The PDK used here is ASAP7 with modified .lib files: the timing, capacitance and power values were changed, while the .lef, .gds and wire RC files are unchanged. All results below are for the modified .lib, and differ from what the original PDK gives.

--- config.mk ---
export PLATFORM = asap7
export DESIGN_NAME = alu8_rr_sched
export DESIGN_NICKNAME = d
export VERILOG_FILES = /design/src/rtl/alu_pkg.sv /design/src/rtl/alu8_rr_sched_alu8.sv /design/src/rtl/alu8_rr_sched.sv
export SDC_FILE = /design/constraint.sdc
export NUM_CORES = 1
export LEC_CHECK = 0
export BUFFER_PORTS_ARGS = -buffer_cell BUFx2_ASAP7_75t_R
export CAP_MARGIN = 30
export CORE_ASPECT_RATIO = 1.2
export CORE_UTILIZATION = 56
export CORNER = WC
export DETAILED_ROUTE_END_ITERATION = 10
export GPL_ROUTABILITY_DRIVEN = 0
export PLACE_DENSITY = 0.83
export SETUP_SLACK_MARGIN = 30.0
export SLEW_MARGIN = 25
export SYNTH_ARGS = -nofsm -noshare
export SYNTH_HDL_FRONTEND = slang
export SYNTH_SLANG_ARGS = --single-unit
export WC_NLDM_LIB_FILES = /design/modified/asap7sc7p5t_AO_RVT_SS_nldm_211120.lib /design/modified/asap7sc7p5t_INVBUF_RVT_SS_nldm_220122.lib /design/modified/asap7sc7p5t_OA_RVT_SS_nldm_211120.lib /design/modified/asap7sc7p5t_SIMPLE_RVT_SS_nldm_211120.lib /design/modified/asap7sc7p5t_SEQ_RVT_SS_nldm_220123.lib
--- constraint.sdc ---
# times in ps, capacitances in fF
create_clock -name clk -period 460 [get_ports clk]
set_input_delay 46 -clock clk [delete_from_list [all_inputs] [get_ports clk]]
set_output_delay 46 -clock clk [all_outputs]
set_load 3 [all_outputs]
--- src/rtl/alu_pkg.sv ---
// Shared types and constants for the 8-bit ALU and its round-robin scheduler.
package alu_pkg;

  localparam int ALU_W = 8;

  // ALU opcode encoding; all eight codes are legal.
  typedef enum logic [2:0] {
    ADD = 3'd0,
    SUB = 3'd1,
    AND = 3'd2,
    OR  = 3'd3,
    XOR = 3'd4,
    SLT = 3'd5,
    SHL = 3'd6,
    SHR = 3'd7
  } alu_op_e;

  // Scheduler phases: arbitrate, evaluate, hand back the response.
  typedef enum logic [1:0] {
    IDLE = 2'd0,
    EXEC = 2'd1,
    RESP = 2'd2
  } sched_state_e;

  // Only the arithmetic ops report a carry/borrow out of bit ALU_W.
  function automatic logic alu_has_carry(input alu_op_e op);
    return (op == ADD) || (op == SUB);
  endfunction

endpackage

--- src/rtl/alu8_rr_sched_alu8.sv ---
// Purely combinational 8-bit ALU. Shifts move by one bit and ignore b.
// SLT compares unsigned, matching the unsigned borrow of SUB.
module alu8
  import alu_pkg::*;
(
  input  logic [ALU_W-1:0] a,
  input  logic [ALU_W-1:0] b,
  input  alu_op_e          op,
  output logic [ALU_W-1:0] result,
  output logic             carry,
  output logic             zero
);

  logic [ALU_W:0] wide;

  // Evaluate the selected operation on a 9-bit path so add/sub expose bit 8.
  always_comb begin
    wide = '0;
    case (op)
      ADD:     wide = {1'b0, a} + {1'b0, b};
      SUB:     wide = {1'b0, a} - {1'b0, b};
      AND:     wide = {1'b0, a & b};
      OR:      wide = {1'b0, a | b};
      XOR:     wide = {1'b0, a ^ b};
      SLT:     wide = {{ALU_W{1'b0}}, (a < b)};
      SHL:     wide = {1'b0, a[ALU_W-2:0], 1'b0};
      SHR:     wide = {2'b00, a[ALU_W-1:1]};
      default: wide = '0;
    endcase
    result = wide[ALU_W-1:0];
    carry  = alu_has_carry(op) ? wide[ALU_W] : 1'b0;
    zero   = (wide[ALU_W-1:0] == {ALU_W{1'b0}});
  end

endmodule

--- src/rtl/alu8_rr_sched.sv ---
// Round-robin scheduler sharing one alu8 among NUM_REQ requesters.
// One command is in flight at a time: IDLE grants, EXEC evaluates, RESP
// holds the tagged result until the consumer accepts it.
module alu8_rr_sched
  import alu_pkg::*;
#(
  parameter int NUM_REQ = 4,
  parameter int ID_W    = $clog2(NUM_REQ)
) (
  input  logic                     clk,
  input  logic                     rst,
  input  logic [NUM_REQ-1:0]       req_valid,
  output logic [NUM_REQ-1:0]       req_ready,
  input  logic [NUM_REQ*ALU_W-1:0] req_a,
  input  logic [NUM_REQ*ALU_W-1:0] req_b,
  input  logic [NUM_REQ*3-1:0]     req_op,
  output logic                     rsp_valid,
  input  logic                     rsp_ready,
  output logic [ID_W-1:0]          rsp_id,
  output logic [ALU_W-1:0]         rsp_result,
  output logic                     rsp_carry,
  output logic                     rsp_zero,
  output logic                     busy
);

  sched_state_e     state;
  sched_state_e     state_next;
  logic [ID_W-1:0]  last_grant;
  logic [ID_W-1:0]  winner;
  logic             any_valid;
  logic             accept;
  logic             rsp_fire;
  logic [ALU_W-1:0] sel_a;
  logic [ALU_W-1:0] sel_b;
  logic [2:0]       sel_op;
  logic [ALU_W-1:0] op_a;
  logic [ALU_W-1:0] op_b;
  alu_op_e          op_code;
  logic [ID_W-1:0]  op_id;
  logic [ALU_W-1:0] alu_result;
  logic             alu_carry;
  logic             alu_zero;

  // First valid requester strictly after 'last', wrapping NUM_REQ-1 -> 0.
  // The sum last+k never exceeds 2*NUM_REQ-1, so one subtraction wraps it.
  function automatic logic [ID_W-1:0] rr_pick(input logic [NUM_REQ-1:0] valid,
                                               input logic [ID_W-1:0]    last);
    logic [ID_W:0]   cand;
    logic [ID_W-1:0] pick;
    logic            found;
    pick  = last;
    found = 1'b0;
    for (int k = 1; k <= NUM_REQ; k++) begin
      cand = {1'b0, last} + (ID_W+1)'(k);
      if (cand >= (ID_W+1)'(NUM_REQ)) begin
        cand = cand - (ID_W+1)'(NUM_REQ);
      end else begin
        cand = cand;
      end
      if (!found && valid[cand[ID_W-1:0]]) begin
        pick  = cand[ID_W-1:0];
        found = 1'b1;
      end else begin
        found = found;
      end
    end
    return pick;
  endfunction

  assign any_valid = |req_valid;
  assign winner    = rr_pick(req_valid, last_grant);
  assign accept    = (state == IDLE) && any_valid;
  assign rsp_fire  = (state == RESP) && rsp_ready;
  assign rsp_valid = (state == RESP);
  assign busy      = (state != IDLE);

  // Route the winning requester's payload towards the operand registers.
  always_comb begin
    sel_a  = '0;
    sel_b  = '0;
    sel_op = 3'd0;
    for (int i = 0; i < NUM_REQ; i++) begin
      if (winner == ID_W'(i)) begin
        sel_a  = req_a[i*ALU_W +: ALU_W];
        sel_b  = req_b[i*ALU_W +: ALU_W];
        sel_op = req_op[i*3 +: 3];
      end else begin
        sel_a  = sel_a;
        sel_b  = sel_b;
        sel_op = sel_op;
      end
    end
  end

  // State register.
  always_ff @(posedge clk or posedge rst) begin
    if (rst) begin
      state <= IDLE;
    end else begin
      state <= state_next;
    end
  end

  // Next-state logic and the combinational grant; no grant while in reset.
  always_comb begin
    state_next = state;
    req_ready  = '0;
    if (rst) begin
      state_next = IDLE;
    end else begin
      case (state)
        IDLE: begin
          if (any_valid) begin
            req_ready[winner] = 1'b1;
            state_next        = EXEC;
          end else begin
            state_next = IDLE;
          end
        end
        EXEC:    state_next = RESP;
        RESP: begin
          if (rsp_ready) begin
            state_next = IDLE;
          end else begin
            state_next = RESP;
          end
        end
        default: state_next = IDLE;
      endcase
    end
  end

  // Capture the granted command; the ALU only ever sees these registers.
  always_ff @(posedge clk or posedge rst) begin
    if (rst) begin
      op_a    <= '0;
      op_b    <= '0;
      op_code <= ADD;
      op_id   <= '0;
    end else if (accept) begin
      op_a    <= sel_a;
      op_b    <= sel_b;
      op_code <= alu_op_e'(sel_op);
      op_id   <= winner;
    end
  end

  alu8 u_alu8 (
    .a      (op_a),
    .b      (op_b),
    .op     (op_code),
    .result (alu_result),
    .carry  (alu_carry),
    .zero   (alu_zero)
  );

  // Register the ALU outcome at the end of EXEC; held unchanged through RESP.
  always_ff @(posedge clk or posedge rst) begin
    if (rst) begin
      rsp_id     <= '0;
      rsp_result <= '0;
      rsp_carry  <= 1'b0;
      rsp_zero   <= 1'b0;
    end else if (state == EXEC) begin
      rsp_id     <= op_id;
      rsp_result <= alu_result;
      rsp_carry  <= alu_carry;
      rsp_zero   <= alu_zero;
    end
  end

  // Advance the round-robin pointer only once the response is consumed.
  always_ff @(posedge clk or posedge rst) begin
    if (rst) begin
      last_grant <= ID_W'(NUM_REQ - 1);
    end else if (rsp_fire) begin
      last_grant <= rsp_id;
    end
  end

endmodule
--- asap7_excerpts/config.mk ---
# Some lines of asap7/config.mk
# A value set with ?= is a default, which the design's own settings replace.
export DONT_USE_CELLS          = *x1p*_ASAP7* *xp*_ASAP7*
export DONT_USE_CELLS          += SDF* ICG*
export PLACE_DENSITY ?= 0.60
export MIN_ROUTING_LAYER       ?= M2
export MIN_CLK_ROUTING_LAYER   ?= M4
export MAX_ROUTING_LAYER       ?= M7
--- asap7_excerpts/tech.lef ---
# Some lines of asap7/lef/asap7_tech_1x_201209.lef
LAYER M1
  TYPE ROUTING ;
  DIRECTION VERTICAL ;
  PITCH 0.036 ;
  WIDTH 0.018 ;
END M1
LAYER M2
  TYPE ROUTING ;
  DIRECTION HORIZONTAL ;
  WIDTH 0.018 ;
  PITCH 0.045 0.036 ;
END M2
LAYER M3
  TYPE ROUTING ;
  DIRECTION VERTICAL ;
  PITCH 0.036 ;
  WIDTH 0.018 ;
END M3
LAYER M4
  TYPE ROUTING ;
  DIRECTION HORIZONTAL ;
  PITCH 0.048 ;
  WIDTH 0.024 ;
END M4
LAYER M5
  TYPE ROUTING ;
  DIRECTION VERTICAL ;
  PITCH 0.048 ;
  WIDTH 0.024 ;
END M5
LAYER M6
  TYPE ROUTING ;
  DIRECTION HORIZONTAL ;
  PITCH 0.064 ;
  WIDTH 0.032 ;
END M6
LAYER M7
  TYPE ROUTING ;
  DIRECTION VERTICAL ;
  PITCH 0.064 ;
  WIDTH 0.032 ;
  TYPE ROUTING ;
  DIRECTION VERTICAL ;
END M7
# Some lines of asap7/lef/asap7sc7p5t_28_R_1x_220121a.lef
SITE asap7sc7p5t
  CLASS CORE ;
  SIZE 0.054 BY 0.270 ;
END asap7sc7p5t
--- asap7_excerpts/setRC.tcl ---
# Some lines of asap7/setRC.tcl
# kohm/um and fF/um, for estimates until the routed wires are extracted.
set_layer_rc -layer M2 -resistance 4.62311E-02 -capacitance 1.84542E-01
set_layer_rc -layer M3 -resistance 3.63251E-02 -capacitance 1.53955E-01
set_layer_rc -layer M4 -resistance 2.03083E-02 -capacitance 1.89434E-01
set_layer_rc -layer M5 -resistance 1.93005E-02 -capacitance 1.71593E-01
set_layer_rc -layer M6 -resistance 1.18619E-02 -capacitance 1.76146E-01
set_layer_rc -layer M7 -resistance 1.25311E-02 -capacitance 1.47030E-01
set_wire_rc -signal -resistance 3.23151E-02 -capacitance 1.73323E-01
set_wire_rc -clock -resistance 5.13971E-02 -capacitance 1.44549E-01
--- asap7_excerpts/modified/cells.lib ---
/* modified .lib: these are not the original PDK's values */
/* An excerpt, not the whole library; the values are the modified ones that the flow read. Cells:
   for some kinds of gate, the type with the most total area after synthesis of the first run. Some
   cells of the worst setup path after layout of the first run are included. Delay tables are given
   for some arcs of that path, cut to the rows and columns near its slews and loads. Where several
   tables fit an arc's edges, the slowest sets its delay; tables that set no delay on this path are
   left out. The other tables are samples, cut to their first index points. Units and nominal
   conditions, the same in each file, are given once. Everything else is left out. */
/* /design/modified/asap7sc7p5t_AO_RVT_SS_nldm_211120.lib (modified) */
library (asap7sc7p5t_AO_RVT_SS_nldm_211120) {
  delay_model : table_lookup;
  capacitive_load_unit (1,ff);
  leakage_power_unit : "1pW";
  time_unit : "1ps";
  voltage_unit : "1V";
  nom_voltage : 0.63;
  lu_table_template (delay_template_7x7_x1) {
    variable_1 : input_net_transition;
    variable_2 : total_output_net_capacitance;
  }
  power_lut_template (power_template_7x7_x1) {
    variable_1 : input_transition_time;
    variable_2 : total_output_net_capacitance;
  }
  cell (AO21x1_ASAP7_75t_R) {
    area : 0.08748;
    leakage_power () {
      value : 1196.68;
    }
    pin (Y) {
      direction : output;
      function : "(A1 * A2) + (B)";
      timing () {
        related_pin : "B";
        timing_sense : positive_unate;
        timing_type : combinational;
        when : "(!A1 * A2)";
        cell_fall (delay_template_7x7_x1) {
          index_1 ("5, 10, 20");
          index_2 ("0.72, 1.44, 2.88");
          values ( \
            "23.7834, 27.3056, 33.3353", \
            "24.7429, 28.2554, 34.285", \
            "26.5245, 30.0457, 36.0754" \
          );
        }
      }
      internal_power () {
        related_pin : "B";
        when : "(!A1 * !A2)";
        rise_power (power_template_7x7_x1) {
          index_1 ("5, 10");
          index_2 ("0.72, 1.44, 2.88");
          values ( \
            "0.114769, 0.118534, 0.121411", \
            "0.111444, 0.115355, 0.118504" \
          );
        }
      }
    }
    pin (A1) {
      direction : input;
      capacitance : 0.504216;
      rise_capacitance : 0.504216;
      fall_capacitance : 0.496919;
    }
    pin (A2) {
      direction : input;
      capacitance : 0.517687;
      rise_capacitance : 0.517454;
      fall_capacitance : 0.517687;
    }
    pin (B) {
      direction : input;
      capacitance : 0.518558;
      rise_capacitance : 0.514834;
      fall_capacitance : 0.518558;
    }
  }
}
/* /design/modified/asap7sc7p5t_INVBUF_RVT_SS_nldm_220122.lib (modified) */
library (asap7sc7p5t_INVBUF_RVT_SS_nldm_211120) {
  lu_table_template (delay_template_7x7_x1) {
    variable_1 : input_net_transition;
    variable_2 : total_output_net_capacitance;
  }
  power_lut_template (power_template_7x7_x1) {
    variable_1 : input_transition_time;
    variable_2 : total_output_net_capacitance;
  }
  cell (BUFx2_ASAP7_75t_R) {
    area : 0.0729;
    leakage_power () {
      value : 1621.87;
    }
    pin (Y) {
      direction : output;
      function : "A";
      timing () {
        related_pin : "A";
        timing_sense : positive_unate;
        timing_type : combinational;
        cell_rise (delay_template_7x7_x1) {
          index_1 ("5, 10");
          index_2 ("1.44, 2.88, 5.76");
          values ( \
            "17.5731, 21.3875, 28.3431", \
            "18.939, 22.7704, 29.6545" \
          );
        }
      }
      internal_power () {
        related_pin : "A";
        rise_power (power_template_7x7_x1) {
          index_1 ("5, 10");
          index_2 ("1.44, 2.88");
          values ( \
            "0.117763, 0.123127", \
            "0.116135, 0.121319" \
          );
        }
      }
    }
    pin (A) {
      direction : input;
      capacitance : 0.38494;
      rise_capacitance : 0.38494;
      fall_capacitance : 0.384845;
    }
  }
  cell (INVx1_ASAP7_75t_R) {
    area : 0.04374;
    leakage_power () {
      value : 685.943;
    }
    pin (Y) {
      direction : output;
      function : "!A";
      timing () {
        related_pin : "A";
        timing_sense : negative_unate;
        timing_type : combinational;
        cell_rise (delay_template_7x7_x1) {
          index_1 ("5, 10");
          index_2 ("0.72, 1.44");
          values ( \
            "8.2469, 12.1373", \
            "9.71556, 13.6328" \
          );
        }
      }
    }
    pin (A) {
      direction : input;
      capacitance : 0.486163;
      rise_capacitance : 0.486163;
      fall_capacitance : 0.485614;
    }
  }
}
/* /design/modified/asap7sc7p5t_OA_RVT_SS_nldm_211120.lib (modified) */
library (asap7sc7p5t_OA_RVT_SS_nldm_211120) {
  lu_table_template (delay_template_7x7_x1) {
    variable_1 : input_net_transition;
    variable_2 : total_output_net_capacitance;
  }
  cell (OA211x2_ASAP7_75t_R) {
    area : 0.11664;
    pin (Y) {
      direction : output;
      function : "(A1 * B * C) + (A2 * B * C)";
      timing () {
        related_pin : "B";
        timing_sense : positive_unate;
        timing_type : combinational;
        when : "(A1 * A2 * C)";
        cell_fall (delay_template_7x7_x1) {
          index_1 ("10, 20");
          index_2 ("1.44, 2.88, 5.76");
          values ( \
            "32.6213, 36.3565, 42.2258", \
            "34.5429, 38.2765, 44.1367" \
          );
        }
      }
    }
    pin (A1) {
      direction : input;
      capacitance : 0.343914;
      rise_capacitance : 0.342041;
      fall_capacitance : 0.343914;
    }
    pin (A2) {
      direction : input;
      capacitance : 0.365866;
      rise_capacitance : 0.365866;
      fall_capacitance : 0.365524;
    }
    pin (B) {
      direction : input;
      capacitance : 0.277356;
      rise_capacitance : 0.277356;
      fall_capacitance : 0.273551;
    }
    pin (C) {
      direction : input;
      capacitance : 0.285119;
      rise_capacitance : 0.285119;
      fall_capacitance : 0.279884;
    }
  }
  cell (OA21x2_ASAP7_75t_R) {
    area : 0.10206;
    leakage_power () {
      value : 1297.75;
    }
    pin (Y) {
      direction : output;
      function : "(A1 * B) + (A2 * B)";
    }
    pin (A1) {
      direction : input;
      capacitance : 0.389884;
      rise_capacitance : 0.386332;
      fall_capacitance : 0.389884;
    }
    pin (A2) {
      direction : input;
      capacitance : 0.412622;
      rise_capacitance : 0.412622;
      fall_capacitance : 0.41203;
    }
    pin (B) {
      direction : input;
      capacitance : 0.404022;
      rise_capacitance : 0.404022;
      fall_capacitance : 0.399416;
    }
  }
}
/* /design/modified/asap7sc7p5t_SIMPLE_RVT_SS_nldm_211120.lib (modified) */
library (asap7sc7p5t_SIMPLE_RVT_SS_nldm_211120) {
  lu_table_template (delay_template_7x7_x1) {
    variable_1 : input_net_transition;
    variable_2 : total_output_net_capacitance;
  }
  cell (AND2x2_ASAP7_75t_R) {
    area : 0.08748;
    leakage_power () {
      value : 1693.85;
    }
    pin (Y) {
      direction : output;
      function : "(A * B)";
      timing () {
        related_pin : "A";
        timing_sense : positive_unate;
        timing_type : combinational;
        cell_rise (delay_template_7x7_x1) {
          index_1 ("40, 80, 160, 320");
          index_2 ("1.44, 2.88, 5.76");
          values ( \
            "20.8604, 23.9907, 29.5921", \
            "25.0759, 28.3478, 34.0506", \
            "31.054, 34.4753, 40.3078", \
            "38.9632, 42.7001, 48.8037" \
          );
        }
      }
    }
    pin (A) {
      direction : input;
      capacitance : 0.411696;
      rise_capacitance : 0.411696;
      fall_capacitance : 0.402182;
    }
    pin (B) {
      direction : input;
      capacitance : 0.451157;
      rise_capacitance : 0.450697;
      fall_capacitance : 0.451157;
    }
  }
  cell (MAJx2_ASAP7_75t_R) {
    area : 0.13122;
    leakage_power () {
      value : 1372.23;
    }
    pin (Y) {
      direction : output;
      function : "(A * B) + (A * C) + (B * C)";
      timing () {
        related_pin : "A";
        timing_sense : positive_unate;
        timing_type : combinational;
        cell_rise (delay_template_7x7_x1) {
          index_1 ("5, 10");
          index_2 ("1.44, 2.88");
          values ( \
            "20.6115, 24.4397", \
            "21.603, 25.4205" \
          );
        }
      }
    }
    pin (A) {
      direction : input;
      capacitance : 0.617027;
      rise_capacitance : 0.616709;
      fall_capacitance : 0.617027;
    }
    pin (B) {
      direction : input;
      capacitance : 1.16132;
      rise_capacitance : 1.15199;
      fall_capacitance : 1.16132;
    }
    pin (C) {
      direction : input;
      capacitance : 0.979709;
      rise_capacitance : 0.979709;
      fall_capacitance : 0.977815;
    }
  }
  cell (NAND2x1_ASAP7_75t_R) {
    area : 0.08748;
    leakage_power () {
      value : 1081.09;
    }
    pin (Y) {
      direction : output;
      function : "(!A) + (!B)";
      timing () {
        related_pin : "A";
        timing_sense : negative_unate;
        timing_type : combinational;
        cell_fall (delay_template_7x7_x1) {
          index_1 ("20, 40, 80");
          index_2 ("0.72, 1.44");
          values ( \
            "9.83741, 12.1312", \
            "12.2786, 15.0278", \
            "15.6282, 19.2598" \
          );
        }
      }
    }
    pin (A) {
      direction : input;
      capacitance : 0.82316;
      rise_capacitance : 0.82316;
      fall_capacitance : 0.794254;
    }
    pin (B) {
      direction : input;
      capacitance : 0.822755;
      rise_capacitance : 0.822673;
      fall_capacitance : 0.822755;
    }
  }
  cell (NOR2x1_ASAP7_75t_R) {
    area : 0.08748;
    leakage_power () {
      value : 1068.5;
    }
    pin (Y) {
      direction : output;
      function : "(!A * !B)";
      timing () {
        related_pin : "A";
        timing_sense : negative_unate;
        timing_type : combinational;
        cell_rise (delay_template_7x7_x1) {
          index_1 ("20, 40");
          index_2 ("5.76, 11.52, 23.04");
          values ( \
            "37.0531, 63.7764, 117.129", \
            "40.9289, 67.5693, 121.072" \
          );
        }
      }
    }
    pin (A) {
      direction : input;
      capacitance : 0.770968;
      rise_capacitance : 0.748735;
      fall_capacitance : 0.770968;
    }
    pin (B) {
      direction : input;
      capacitance : 0.783636;
      rise_capacitance : 0.783636;
      fall_capacitance : 0.782223;
    }
  }
  cell (OR3x1_ASAP7_75t_R) {
    area : 0.08748;
    leakage_power () {
      value : 612.887;
    }
    pin (Y) {
      direction : output;
      function : "(A) + (B) + (C)";
      timing () {
        related_pin : "A";
        timing_sense : positive_unate;
        timing_type : combinational;
        cell_rise (delay_template_7x7_x1) {
          index_1 ("5, 10, 20");
          index_2 ("0.72, 1.44");
          values ( \
            "12.898, 16.1656", \
            "14.0673, 17.3509", \
            "16.3992, 19.6654" \
          );
        }
      }
    }
    pin (A) {
      direction : input;
      capacitance : 0.620572;
      rise_capacitance : 0.620572;
      fall_capacitance : 0.619736;
    }
    pin (B) {
      direction : input;
      capacitance : 0.57732;
      rise_capacitance : 0.569869;
      fall_capacitance : 0.57732;
    }
    pin (C) {
      direction : input;
      capacitance : 0.577909;
      rise_capacitance : 0.567814;
      fall_capacitance : 0.577909;
    }
  }
  cell (TIEHIx1_ASAP7_75t_R) {
    area : 0.04374;
    leakage_power () {
      value : 0.58683;
    }
    pin (H) {
      direction : output;
      function : "1";
    }
  }
  cell (XOR2x2_ASAP7_75t_R) {
    area : 0.16038;
    leakage_power () {
      value : 2567.39;
    }
    pin (Y) {
      direction : output;
      function : "(A * !B) + (!A * B)";
      timing () {
        related_pin : "A";
        timing_sense : positive_unate;
        timing_type : combinational;
        when : "!B";
        cell_rise (delay_template_7x7_x1) {
          index_1 ("5, 10");
          index_2 ("1.44, 2.88");
          values ( \
            "25.2693, 29.94", \
            "26.3836, 31.0442" \
          );
        }
      }
    }
    pin (A) {
      direction : input;
      capacitance : 0.762529;
      rise_capacitance : 0.705156;
      fall_capacitance : 0.762529;
    }
    pin (B) {
      direction : input;
      capacitance : 0.81104;
      rise_capacitance : 0.81104;
      fall_capacitance : 0.803837;
    }
  }
}
/* /design/modified/asap7sc7p5t_SEQ_RVT_SS_nldm_220123.lib (modified) */
library (asap7sc7p5t_SEQ_RVT_SS_nldm_220123) {
  lu_table_template (delay_template_7x7) {
    variable_1 : input_net_transition;
    variable_2 : total_output_net_capacitance;
  }
  power_lut_template (passive_power_template_7x1) {
    variable_1 : input_transition_time;
  }
  cell (DFFASRHQNx1_ASAP7_75t_R) {
    area : 0.37908;
    leakage_power () {
      value : 2242.46;
    }
    pin (QN) {
      direction : output;
      function : "IQN";
      timing () {
        related_pin : "CLK";
        timing_sense : non_unate;
        timing_type : rising_edge;
        cell_rise (delay_template_7x7) {
          index_1 ("20, 40, 80");
          index_2 ("2.88, 5.76");
          values ( \
            "57.4588, 69.9546", \
            "61.3334, 73.8338", \
            "67.4386, 79.9389" \
          );
        }
      }
    }
    pin (CLK) {
      direction : input;
      capacitance : 0.381904;
      rise_capacitance : 0.381904;
      fall_capacitance : 0.381388;
      internal_power () {
        when : "(!D * !RESETN * !SETN * !QN)";
        rise_power (passive_power_template_7x1) {
          index_1 ("5, 10");
          values ( \
            "0.29293, 0.29076" \
          );
        }
      }
    }
    pin (D) {
      direction : input;
      capacitance : 0.464474;
      rise_capacitance : 0.464474;
      fall_capacitance : 0.45909;
    }
    pin (RESETN) {
      direction : input;
      capacitance : 0.619542;
      rise_capacitance : 0.619542;
      fall_capacitance : 0.616938;
    }
    pin (SETN) {
      direction : input;
      capacitance : 0.903241;
      rise_capacitance : 0.903241;
      fall_capacitance : 0.902792;
    }
    ff (IQN,IQNN) {
      clear : "!SETN";
      clocked_on : "CLK";
      next_state : "!D";
      preset : "!RESETN";
    }
  }
}
# results with the modified .lib
After elaboration in Yosys (flattened, before gate mapping)
Cells that the tools add are included.

storage, ports and cells
  flip-flop bits (word level) = 37
  word-level logic and storage cells = 104
  output and inout port bits = 18
  bits of input ports = 83

operators by class
  equality and inequality tests = 12
  reduce and logical (&&, ||, !) cells = 16
  $lt $le $gt $ge = 11
  bitwise logic cells = 3
  multiplexer cells = 42
  add/subtract/negate cells = 10

operators by type and width
  operator                                                                count
  9-bit case mux with 8 select lines                                      1
  8-bit two-way mux                                                       8
  2-bit two-way mux                                                       10
  2-bit by 3-bit < comparator with 1-bit output (second input constant)   5
  3-bit equality test (second input constant)                             4
  3-bit greater-or-equal comparator (second input constant)               4
  3-bit two-way mux                                                       4
  4-bit two-way mux                                                       3
  1-bit two-way mux                                                       10
  8-bit by 8-bit adder with 9-bit output                                  1
  8-bit by 8-bit subtractor with 9-bit output                             1
  8-bit AND                                                               1
  1-bit binary-select mux with 2-bit select                               4
  8-bit zero test                                                         1
  8-bit < comparator                                                      1
  8-bit OR                                                                1
  2-bit by 1-bit subtractor with 2-bit output (second input constant)     4
  8-bit bitwise XOR                                                       1
  2-bit by 2-bit adder with 3-bit output (second input constant)          2
  2-bit equality test (second input constant)                             3
  3-bit by 2-bit equality test with 1-bit output (second input constant)  2
  1-bit logical AND                                                       6
  2-bit case mux with 3 select lines                                      1
  2-bit by 1-bit equality test with 1-bit output (second input constant)  2
  11 further kinds                                                        14

Longest topological paths before layout
Gate-level depths: netlist of the first run.

  word-level depth = 22
  gate-level depth with buffers = 11
  mapped depth without buffers = 9

By module
From an unflattened synthesis of the first run, not the netlist that was laid out.

second synthesis, totals
  cells, all modules = 480
  area, all modules = 57.970 um2

modules (own cells, without submodules)
  module         cells each  area each (um2)  instances  sequential area each (um2)
  alu8_rr_sched  288         37.266           1          14.026
  alu8           192         20.704           1          0.000

Least setup slack after synthesis of the first run
Ideal clock, no wire load.

  path kind = reg2reg
  start point = register op_a[1]
  end point = register rsp_zero
  arrival = 359.6 ps
  path slack = 82.6 ps
  data required time = 442.2 ps
  setup time = 17.8 ps
  buffers on the path = 2
  cell stages (with the launch flop) = 12
  clock period less this slack = 377.4 ps
  path through = DFFASRHQNx1 -> BUFx3 -> OR3x1 -> OA221x2 -> FAx1 -> AO21x1 -> AO32x1 -> AO21x1 -> AOI211x1 -> AND5x1 -> AO32x1 -> BUFx6f

between the ends
  longest elaborated chain between the ends = 3
  elaborated cells between the ends (all ways) = 8
  classes of those cells = 2 x add/sub; 1 x order compare; 1 x mux; 3 x bitwise; 1 x reduce/logical

ends and longest elaborated chain
  item                                                                       line                      source
  start, declared                                                            alu8_rr_sched.sv:36       logic [ALU_W-1:0] op_a;
  start signal, assigned                                                     alu8_rr_sched.sv:141      op_a <= sel_a;
  8-bit by 8-bit subtractor with 9-bit output, or another cell as far along  alu8_rr_sched_alu8.sv:21  SUB: wide = {1'b0, a} - {1'b0, b};
  9-bit case mux with 8 select lines (*)                                     alu8_rr_sched_alu8.sv:19  case (op)
  8-bit zero test (*)                                                        alu8_rr_sched_alu8.sv:32  zero = (wide[ALU_W-1:0] == {ALU_W{1'b0}});
  end signal, assigned                                                       alu8_rr_sched.sv:168      rsp_zero <= alu_zero;
  end, declared                                                              alu8_rr_sched.sv:22       output logic rsp_zero,

Every way passes the cells marked *; elsewhere a longest branch is shown, timed or not.
A chain may end at the register's enable or synchronous reset.

Final worst setup path of the first run
  start point = register last_grant[0]
  end point = output port req_ready[1]

between the ends
  longest elaborated chain between the ends = 22
  elaborated cells between the ends (all ways) = 45
  classes of those cells = 8 x add/sub; 6 x order compare; 24 x mux; 7 x reduce/logical

ends and longest elaborated chain
  item                                                                                                                                                        line                                      source
  start, declared                                                                                                                                             alu8_rr_sched.sv:28                       logic [ID_W-1:0] last_grant;
  start signal, assigned                                                                                                                                      alu8_rr_sched.sv:175                      last_grant <= ID_W'(NUM_REQ - 1);
  start signal, assigned                                                                                                                                      alu8_rr_sched.sv:177                      last_grant <= rsp_id;
  2-bit by 1-bit adder with 3-bit output                                                                                                                      alu8_rr_sched.sv:54                       cand = {1'b0, last} + (ID_W+1)'(k);
  3-bit greater-or-equal comparator / 2-bit by 1-bit subtractor with 2-bit output (equally long branches)                                                     alu8_rr_sched.sv:55, alu8_rr_sched.sv:56
  2-bit two-way mux                                                                                                                                           alu8_rr_sched.sv:55                       if (cand >= (ID_W+1)'(NUM_REQ)) begin
  1-bit binary-select mux with 2-bit select                                                                                                                   alu8_rr_sched.sv:60                       if (!found && valid[cand[ID_W-1:0]]) begin
  1-bit two-way mux (implied by the code)                                                                                                                     alu8_rr_sched.sv:60
  1-bit two-way mux                                                                                                                                           alu8_rr_sched.sv:60
  1-bit zero test                                                                                                                                             alu8_rr_sched.sv:60
  1-bit logical AND                                                                                                                                           alu8_rr_sched.sv:60
  [... 6 more ...]                                                                                                                                            n/a
  2-bit two-way mux (*)                                                                                                                                       alu8_rr_sched.sv:60
  2-bit by 3-bit < comparator with 1-bit output (implied by the code) / 2-bit by 1-bit greater-or-equal comparator with 1-bit output (equally long branches)  alu8_rr_sched.sv:114                      req_ready[winner] = 1'b1;
  1-bit logical AND (implied by the code)                                                                                                                     alu8_rr_sched.sv:114
  1-bit two-way mux (implied by the code)                                                                                                                     alu8_rr_sched.sv:114
  1-bit demux with 2-bit select (*)                                                                                                                           alu8_rr_sched.sv:114
  4-bit two-way mux (*)                                                                                                                                       alu8_rr_sched.sv:113                      if (any_valid) begin
  4-bit two-way mux (*)                                                                                                                                       alu8_rr_sched.sv:111                      case (state)
  4-bit two-way mux (*)                                                                                                                                       alu8_rr_sched.sv:108                      if (rst) begin
  end, declared                                                                                                                                               alu8_rr_sched.sv:13                       output logic [NUM_REQ-1:0] req_ready,

Every way passes the cells marked *; elsewhere a longest branch is shown, timed or not. The select of a mux whose other input is x is not followed.

Use of the excerpt's cells after synthesis of the first run
instances and area
  library cell                   count  total area (um2)
  DFFASRHQNx1                    37     14.026
  AO21x1                         53     4.636
  BUFx2                          47     3.426
  AND2x2                         38     3.324
  NOR2x1                         27     2.362
  OA21x2                         20     2.041
  OR3x1                          20     1.750
  INVx1                          38     1.662
  OA211x2                        14     1.633
  NAND2x1                        18     1.575
  MAJx2                          11     1.443
  XOR2x2                         7      1.123
  TIEHIx1                        1      0.044
  types not in the excerpt (26)  108    14.667
  all cells                      439    53.713

Worst setup path after layout of the first run, arc by arc
With extracted wires. A load is pins plus wire; the timer also models wire resistance, so a delay can differ from the table's value at that load.

start of the path
  path kind = reg2out
  clock arrival at the launching flip-flop = 53.2 ps

arc by arc
  library cell  timing arc  transitions  wire delay to the input (ps)  input slew (ps)  load (fF)  cell delay (ps)  output arrival (ps)
  DFFASRHQNx1   CLK->QN     rise->rise   0.0                           37.2             4.60       67.7             120.9
  NAND2x1       A->Y        rise->fall   1.3                           50.6             0.83       13.6             135.7
  OA211x2       B->Y        fall->fall   0.1                           11.8             0.59       30.8             166.6
  AO21x1        B->Y        fall->fall   0.0                           12.0             1.03       26.6             193.2
  BUFx6f        A->Y        fall->fall   0.1                           13.9             14.20      24.7             218.1
  NOR2x1        A->Y        fall->rise   5.1                           29.4             12.10      67.6             290.8
  AND2x2        A->Y        rise->rise   1.7                           135.0            0.50       27.0             319.5
  BUFx2         A->Y        rise->rise   0.0                           8.8              3.38       23.5             343.0

end of the path
  arrival = 343.4 ps
  data required time = 414.0 ps
  path slack = 70.6 ps

# results with the modified .lib
==> flow_summary.ini, run 1 <==
[pwr]
p_per_area_mw_per_mm2 = 14400
seq_power_share = 0.262
p_sw_frac = 0.374
clockPowerShare = 0.037
ir_drop_uv = 4780
p_sw_uw = 336
total_leakage_power_nw = 427
power.internal_uw = 562
p_comb_frac = 0.701

[routing]
routed-wl-m3_um = 559
wl_m4_um = 152
routed_wl_um = 1130
remaining_drc_errors = 0
vias = 4346
drt-pass1-iter-count = 4
viasPerCell = 7.08
wl_m2_um = 361
wire_per_inst_um = 1.85
drt-initial-drc-count = 96
ant_nets = 0

[timing]
setup_viol = 0
finalCritPeriodShare = 0.846
maxSlewHeadroom = 0.534
rsz0062_at_grt = no
slew_viol_final = 0
final_hold_viol_count = 0
fin_crit_ps = 389
fin_skew_ps = 6.27
tightest_slew_ps = 149
fin_setup_tns_ps = 0
fmax_mhz = 2570

[worst_hold_path]
min_path_type = input port to register

[clock_network]
post_cts_resized = 0
cts_root_buf = BUFx2
cts.clk_slew.worst_paths_ps = 37
clock_latency_ps = 53
cts_tree = built
cts.sinks = 37
cts_made_buffers = 5
htree_levels = 2
cts_setup_buffers = 0
cts_max_path_buffers = 2

[global_route]
grt_max_degree = 44
track_usage = 0.0984
grt_pass1_vias = 4020
grt_pass1_wl_um = 1830
overflow = 0

[logic_synthesis]
synth_top_area_frac = 0.261
synth.top_cells.by_area = DFFASRHQNx1, AO21x1, BUFx2
synth_cell_type_count = 39
synth_area_leader_cell = DFFASRHQNx1
yosysSeqAreaShare = 0.261
synth_area_um2 = 53.7
synthArstFlopShare = 1.00
synth_ff_type = DFFASRHQNx1
syn_area_per_cell_um2 = 0.122
ys_ff_latch = 37
yosys_warnings = 1
netlist_instances = 439

[worst_setup_path]
critPathArrivalTime_ps = 343
crit_type = register to output pin
crit_path_max_fanout = 24
crit_path_end_kind = output pin
worstPathRequired_ps = 414
crit_path_start_kind = register

[placement]
placedCellCount = 606
post-dp-hpwl_um = 920
io_buffers = 100

[die]
ios = 101
chipHeight_um = 12.7
rows = 39
die_x_um = 10.9
core-area_um2 = 93.8
initial_core_util = 0.572
die_area_um2 = 139

[job]
maxCapViolCount = 0

[final_layout]
nNetsFinal = 622
area_delta_synth_final_pct = 15.7
n_antenna_cell = 0
drive_above_1_share = 0.455
instances_no_fill = 614

[status]
status = completed
power by group through the flow:
stage	Sequential [mW]	Clock, mW	Combinational (mW)
after detailed placement	0.238	0	0.627
after CTS	0.235	0.0336	0.628
final	0.236	0.0329	0.630
after floorplan	0.190	0	0.632
after global placement	0.236	0	0.621
after global routing	0.240	0.0358	0.654
cells by family (layout without fill, tap and decap cells):
group | after synthesis | after routing | share of synthesized area
DFF | 37 | 37 | 0.261
buffers and inverters | 91 | 152 | 0.109
AOI/OAI and AO/OA | 147 | 147 | 0.324
other | 1 | 37 | 0.000814
adders and majority gates | 14 | 14 | 0.0383
and+or+nand+nor | 136 | 136 | 0.226
xor gates and xnor gates | 13 | 13 | 0.0396
synthesized netlist by cell type (all sizes together) (6+ instances only):
master,count
BUF,53
MAJ,11
OR2,11
NAND2,18
DFFASRHQN,37
AOI21,6
OA211,14
OAI21,11
AO21,53
INV,38
OA21,20
OR3,20
AND2,38
AND3,11
AO222,19
XNOR2,6
XOR2,7
NOR2,27
metal layers:
| metal | part of all wire | global-route usage |
|---|---|---|
| M4 | 0.13 | 0.0457 |
| M2 | 0.32 | 0.197 |
| M3 | 0.49 | 0.201 |
| M6 | 0.0026 | 0 |
| M7 | 0 | 0 |
| M5 | 0.049 | 0.0382 |
sequential cells by signal, indices dropped and copies added (netlist names):
| register | count |
|---|---|
| op_id | 2 |
| op_code | 3 |
| op_b | 8 |
| state | 2 |
| rsp_result | 8 |
| op_a | 8 |
| rsp_id | 2 |
| last_grant | 2 |
| rsp_carry | 1 |
| rsp_zero | 1 |
worst max-delay path, stage by stage, from the launching register on:
cell and delay, ps:
DFFASRHQNx1 68, NAND2x1 14, OA211x2 31, AO21x1 27
BUFx6f 25, NOR2x1 68, AND2x2 27, BUFx2 23
placed cells by master (no fill, tap or decap), drive strengths merged, types with 2 or more instances in the layout:
cell type  count
BUF          113
OA31           2
OA22           3
TIEHI         37
OAI22          4
MAJ           11
OAI21         11
AOI21          6
FA             3
AO21          53
XOR2           7
DFFASRHQN     37
AO222         19
AOI211         5
AND4           2
OA21          20
AO32           3
AO221          2
INV           39
AND3          11
AND5           2
OA211         14
OR3           20
NAND2         18
NOR2          27
AND2          38
OR2           11
AO22           3
OR4            5
XNOR2          6
stage by stage:
stage          power, mW  cell area, um^2  setup WS, ps  utilization  hold WS, ps
2_1_floorplan      0.822             55.3          82.6            -         40.5
6_report           0.898             62.2          70.6        0.663         16.2
5_1_grt            0.930             62.2          55.9        0.663         11.4
3_5_place_dp       0.865             61.5          86.0        0.656         55.4
3_3_place_gp       0.857             61.5          93.4        0.656         54.8
4_1_cts            0.896             62.2          72.7        0.663         13.6
timing repair:
| action | in CTS | in global routing |
|---|---|---|
| hold buffers | 1 | 0 |
| hold endpoints to repair | 1 | 0 |
| endpoints found under the setup margin | 0 | 0 |
layout make-up:
class	count	area, um^2
clock buffer	6	0.481
clock inverter	1	0.0875
fill	519	31.7
inverter	38	1.68
multi-input combinational	310	33.8
sequential	37	14.0
tap	78	2.27
tie	37	1.62
timing repair buffer	107	8.24
final timing paths:
kind | from | end | slack (ps) | cells after the start
max in group asynchronous | rst | last_grant[1] | 380 | 4
setup reg to reg | op_a[1] | rsp_zero | 83 | 8
setup / recovery | last_grant[0] | req_ready[1] | 71 | 7
min in group asynchronous | rst | rsp_id[0] | 42 | 4
hold / removal | rst | state[1] | 16 | 3
hold reg to reg | rsp_result[7] | rsp_result[7] | 54 | 2
Note: power is estimated with default switching activity, not from simulation.
==> run 2, diff against run 1 <==
--- a/config.mk
+++ b/config.mk
@@ -8,11 +8,11 @@
 export BUFFER_PORTS_ARGS = -buffer_cell BUFx2_ASAP7_75t_R
 export CAP_MARGIN = 30
 export CORE_ASPECT_RATIO = 1.2
-export CORE_UTILIZATION = 56
+export CORE_UTILIZATION = 50
 export CORNER = WC
 export DETAILED_ROUTE_END_ITERATION = 10
 export GPL_ROUTABILITY_DRIVEN = 0
-export PLACE_DENSITY = 0.83
+export PLACE_DENSITY = 0.79
 export SETUP_SLACK_MARGIN = 30.0
 export SLEW_MARGIN = 25
 export SYNTH_ARGS = -nofsm -noshare
==> constraint.sdc (replaced) <==
# times in ps, capacitances in fF
create_clock -name clk -period 320 [get_ports clk]
set_input_delay 32 -clock clk [delete_from_list [all_inputs] [get_ports clk]]
set_output_delay 32 -clock clk [all_outputs]
set_load 3 [all_outputs]
# results with the modified .lib
==> flow_summary.ini, run 2 (synthesis gave the netlist of run 1 again) <==
[timing]
fin_crit_ps = 358
fin_skew_ps = 3.00
final_hold_viol_count = 0
slew_viol_final = 0
fmax_mhz = 2790
finalCritPeriodShare = 1.12
maxSlewHeadroom = 0.740
tightest_slew_ps = 83.3
finalWorstSetupSlack_ps = -38.1
rsz0062_at_grt = yes
setup_viol = 3

[status]
violations = setup timing
status = complete, but fails checks

[global_route]
grt_max_degree = 38
grt_pass1_wl_um = 2000
track_usage = 0.0976
overflow = 0
grt_pass1_vias = 4302

[die]
core-area_um2 = 104
rows = 41
chipHeight_um = 13.4
initial_core_util = 0.516
die_area_um2 = 153
die_x_um = 11.5
ios = 101

[worst_setup_path]
rrSetupSlack_ps = -38
r2r-end = rsp_zero
critPathArrivalTime_ps = 396
slowest_stage = DFFASRHQNx1
crit_chain = OR3x1, OA221x2, FAx1, AO21x1, AO32x1, AO21x1, AOI211x1, AND5x1, AO32x1
crit_path_end_kind = register
crit_start = op_a[0]
crit_path_max_fanout = 5
regToRegStartpoint = op_a[0]
crit_type = register to register
crit_path_start_kind = register
rr_worst_depth = 9
worstPathRequired_ps = 357
cpPeakStageDelay_ps = 67

[final_layout]
biggestRegsByFlops = op_a: 8 flops, op_b: 8 flops, rsp_result: 8 flops
final_core_util = 0.658
drive_above_1_share = 0.504
n_antenna_cell = 0
mostFrequentLayoutCells = BUFx2, AO21x1, BUFx6f
final_common_cell = BUFx2
nNetsFinal = 660
instances_no_fill = 657
area_delta_synth_final_pct = 27.4

[worst_hold_path]
min_path_type = input port to register
min_path_cells = 3
hp-start = rst
hold_path_end = state[1]

[job]
maxCapViolCount = 0

[clock_network]
cts_max_path_buffers = 2
clock_latency_ps = 55
cts.sinks = 37
cts.clk_slew.worst_paths_ps = 24
cts_root_buf = BUFx4
cts_made_buffers = 5
htree_levels = 2
cts_tree = built

[placement]
io_buffers = 100
post-dp-hpwl_um = 967
placedCellCount = 637
pre_cts_ws_ps = -36.9

[routing]
routed_wl_um = 1240
ant_nets = 0
drt-pass1-iter-count = 4
vias = 4551
drt-initial-drc-count = 98
remaining_drc_errors = 0
viasPerCell = 6.93
wire_per_inst_um = 1.88

[pwr]
ir_drop_uv = 7500
p_per_area_mw_per_mm2 = 21200
total_leakage_power_nw = 547
==> run 2: metrics by stage <==
stage	TNS [ps]	power (mW)	instance area, um^2	hold slack, ps
floorplan	-75.5	1.19	55.4	26.5
finish	-63.5	1.45	68.5	4.01
global placement	-51.8	1.33	65.6	46.7
detailed placement	-64.8	1.34	65.6	47.6
global route	-97.3	1.50	68.5	2.80
CTS	-61.6	1.43	67.9	2.81
==> run 2: routing by layer <==
layer  track usage  vias to the layer above  wire [um]
M1               -                     1764          -
M2           0.199                     2421        409
M3           0.198                      309        614
M4          0.0383                       57        138
M5          0.0442                        0         73
M6               0                        0          0
M7               0                        -          0
==> run 2: timing repair <==
action | CTS | global route
hold buffers | 1 | 0
endpoints found under the hold margin | 1 | 0
pin swaps | 14 | 5
setup buffers | 7 | 2
endpoints found under the setup margin | 10 | 12
cloned | 1 | 1
resized for setup | 12 | 5
==> run 2: area by class of cell <==
| cell class | count | area, um^2 |
|---|---|---|
| clock inverters | 3 | 0.204 |
| flip-flops and latches | 37 | 14.0 |
| fillers | 511 | 35.6 |
| inverters | 38 | 1.72 |
| clock buffers | 5 | 0.510 |
| multi-input cells | 311 | 34.1 |
| tie cells | 37 | 1.62 |
| repair buffers | 144 | 13.9 |
| well taps | 82 | 2.39 |
==> run 2: power by group <==
| group | switching (mW) | total [mW] | internal [mW] |
|---|---|---|---|
| Sequential | 0.0495 | 0.300 | 0.250 |
| Combinational | 0.438 | 1.10 | 0.658 |
| Clock | 0.0333 | 0.0549 | 0.0216 |
| Total | 0.521 | 1.45 | 0.930 |
==> run 2: worst max path at each step <==
stage	cells after the start	slack, ps	end
6_report	9	-38	rsp_zero
3_5_place_dp	9	-37	rsp_zero
3_3_place_gp	9	-31	rsp_zero
2_1_floorplan	11	-52	rsp_zero
4_1_cts	9	-35	rsp_zero
5_1_grt	9	-46	rsp_zero
==> run 2: critical path, delay by kind of cell (launching register included) <==
| kind | cells | cell delay, ps |
|---|---|---|
| flip-flops | 1 | 67 |
| adder cells (fa/ha/maj) | 1 | 38 |
| AND/OR/NAND/NOR | 2 | 65 |
| AO/OA/AOI/OAI | 6 | 171 |
==> run 3, diff against run 2 <==
--- a/config.mk
+++ b/config.mk
@@ -8,11 +8,11 @@
 export BUFFER_PORTS_ARGS = -buffer_cell BUFx2_ASAP7_75t_R
 export CAP_MARGIN = 30
 export CORE_ASPECT_RATIO = 1.2
-export CORE_UTILIZATION = 50
+export CORE_UTILIZATION = 45
 export CORNER = WC
 export DETAILED_ROUTE_END_ITERATION = 10
 export GPL_ROUTABILITY_DRIVEN = 0
-export PLACE_DENSITY = 0.79
+export PLACE_DENSITY = 0.72
 export SETUP_SLACK_MARGIN = 30.0
 export SLEW_MARGIN = 25
 export SYNTH_ARGS = -nofsm -noshare
# results with the modified .lib
==> flow_summary.ini, run 3 (synthesis gave the netlist of run 1 again) <==
[status]
status = complete, but fails checks
violations = setup timing

[final_layout]
area_delta_synth_final_pct = 30.6
final_core_util = 0.594
nNetsFinal = 671
final_common_cell = BUFx2
n_antenna_cell = 0
mostFrequentLayoutCells = BUFx2, BUFx6f, AO21x1
drive_above_1_share = 0.514
fin_area_um2 = 70.1
biggestRegsByFlops = op_a: 8 flops, op_b: 8 flops, rsp_result: 8 flops

[placement]
pre_cts_ws_ps = -35.8
io_buffers = 100
placedInstanceArea_um2 = 66.2
post-dp-hpwl_um = 1010

[clock_network]
cts_root_buf = BUFx4
cts_tree = built
cts.sinks = 37
clock_latency_ps = 55
cts_made_buffers = 5
cts_max_path_buffers = 2
htree_levels = 2
cts.clk_slew.worst_paths_ps = 22

[die]
rows = 44
initial_core_util = 0.455
die_x_um = 12.0
ios = 101
core-area_um2 = 118
die_area_um2 = 167
chipHeight_um = 14.0

[worst_setup_path]
critPathArrivalTime_ps = 401
worstPathRequired_ps = 358
crit_path_start_kind = register
cpPeakStageDelay_ps = 66
crit_chain = OR3x1, OA221x2, FAx1, AO21x1, AO32x1, AO21x1, AOI211x1, AND5x1, AO32x1
crit_path_end_kind = register
crit_type = register to register
slowest_stage = DFFASRHQNx1
crit_path_max_fanout = 5

[timing]
final_hold_viol_count = 0
rsz0062_at_grt = yes
tightest_slew_ps = 81.1
slew_viol_final = 0
maxSlewHeadroom = 0.747
fin_setup_tns_ps = -79.0
fmax_mhz = 2760
fin_skew_ps = 2.72
finalWorstSetupSlack_ps = -42.9
finalCritPeriodShare = 1.13
setup_viol = 4
fin_crit_ps = 363

[routing]
wire_per_inst_um = 1.92
routed-wl-m3_um = 668
wl_m2_um = 435
viasPerCell = 6.82
drt-initial-drc-count = 104
drt-pass1-iter-count = 4
ant_nets = 0
routed_wl_um = 1300
remaining_drc_errors = 0
wl_m4_um = 132
vias = 4598

[worst_hold_path]
min_path_type = input port to register

[global_route]
overflow = 0
grt_max_degree = 43
track_usage = 0.0930
grt_pass1_wl_um = 2040
grt_pass1_vias = 4282

[pwr]
total_leakage_power_nw = 572
ir_drop_uv = 5530
p_per_area_mw_per_mm2 = 21200

[job]
maxCapViolCount = 0
[run 3: layout make-up]
type / count / area, um^2
tap: 88 / 2.57
clock inverter: 1 / 0.0875
clock buffer: 7 / 0.656
inverter: 38 / 1.74
fill: 621 / 47.9
timing repair buffer: 154 / 15.2
multi-input combinational: 312 / 34.2
sequential: 37 / 14.0
tie: 37 / 1.62
[run 3: routing by layer]
layer  vias to the layer above  part of all wire  track usage
M5                           0             0.046       0.0332
M4                          50              0.10       0.0307
M7                           -                 0            0
M6                           0                 0            0
M3                         318              0.52        0.201
M2                        2441              0.34        0.185
M1                        1789                 -            -
[run 3: through the flow]
| stage | hold slack, ps | power, mW | cells |
|---|---|---|---|
| 2_1_floorplan | 26.5 | 1.19 | 475 |
| 3_3_place_gp | 46.8 | 1.34 | 646 |
| 3_5_place_dp | 47.5 | 1.35 | 646 |
| 4_1_cts | 2.53 | 1.46 | 668 |
| 5_1_grt | 1.94 | 1.54 | 674 |
| 6_report | 5.01 | 1.49 | 674 |
[run 3: repair_timing]
| action | 4_1_cts | 5_1_grt |
|---|---|---|
| hold buffers | 1 | 0 |
| pin swaps | 12 | 18 |
| hold endpoints to repair | 1 | 0 |
| setup buffers | 10 | 5 |
| setup endpoints to repair | 9 | 22 |
| cloned | 3 | 1 |
| resized for setup | 13 | 4 |
[run 3: worst max-delay path, delay by kind of cell, from the launching register on]
| kind | cells | cell delay (ps) |
|---|---|---|
| DFF | 1 | 66 |
| and+or+nand+nor | 2 | 66 |
| AOI/OAI and AO/OA | 6 | 173 |
| adders and majority gates | 1 | 41 |
[run 3: power by group]
| group | switching, mW | internal, mW | total, mW |
|---|---|---|---|
| Combinational | 0.452 | 0.681 | 1.13 |
| Clock | 0.0320 | 0.0244 | 0.0564 |
| Sequential | 0.0479 | 0.251 | 0.298 |
| Total | 0.532 | 0.956 | 1.49 |
[run 3: final timing paths]
check	start	end	slack, ps	depth (start not counted)
hold reg to reg	rsp_result[6]	rsp_result[6]	55	2
setup reg to reg	op_a[0]	rsp_zero	-43	9
max in group asynchronous	rst	last_grant[1]	258	4
hold / removal	rst	state[1]	5	3
setup / recovery	op_a[0]	rsp_zero	-43	9
min in group asynchronous	rst	rsp_id[0]	33	4
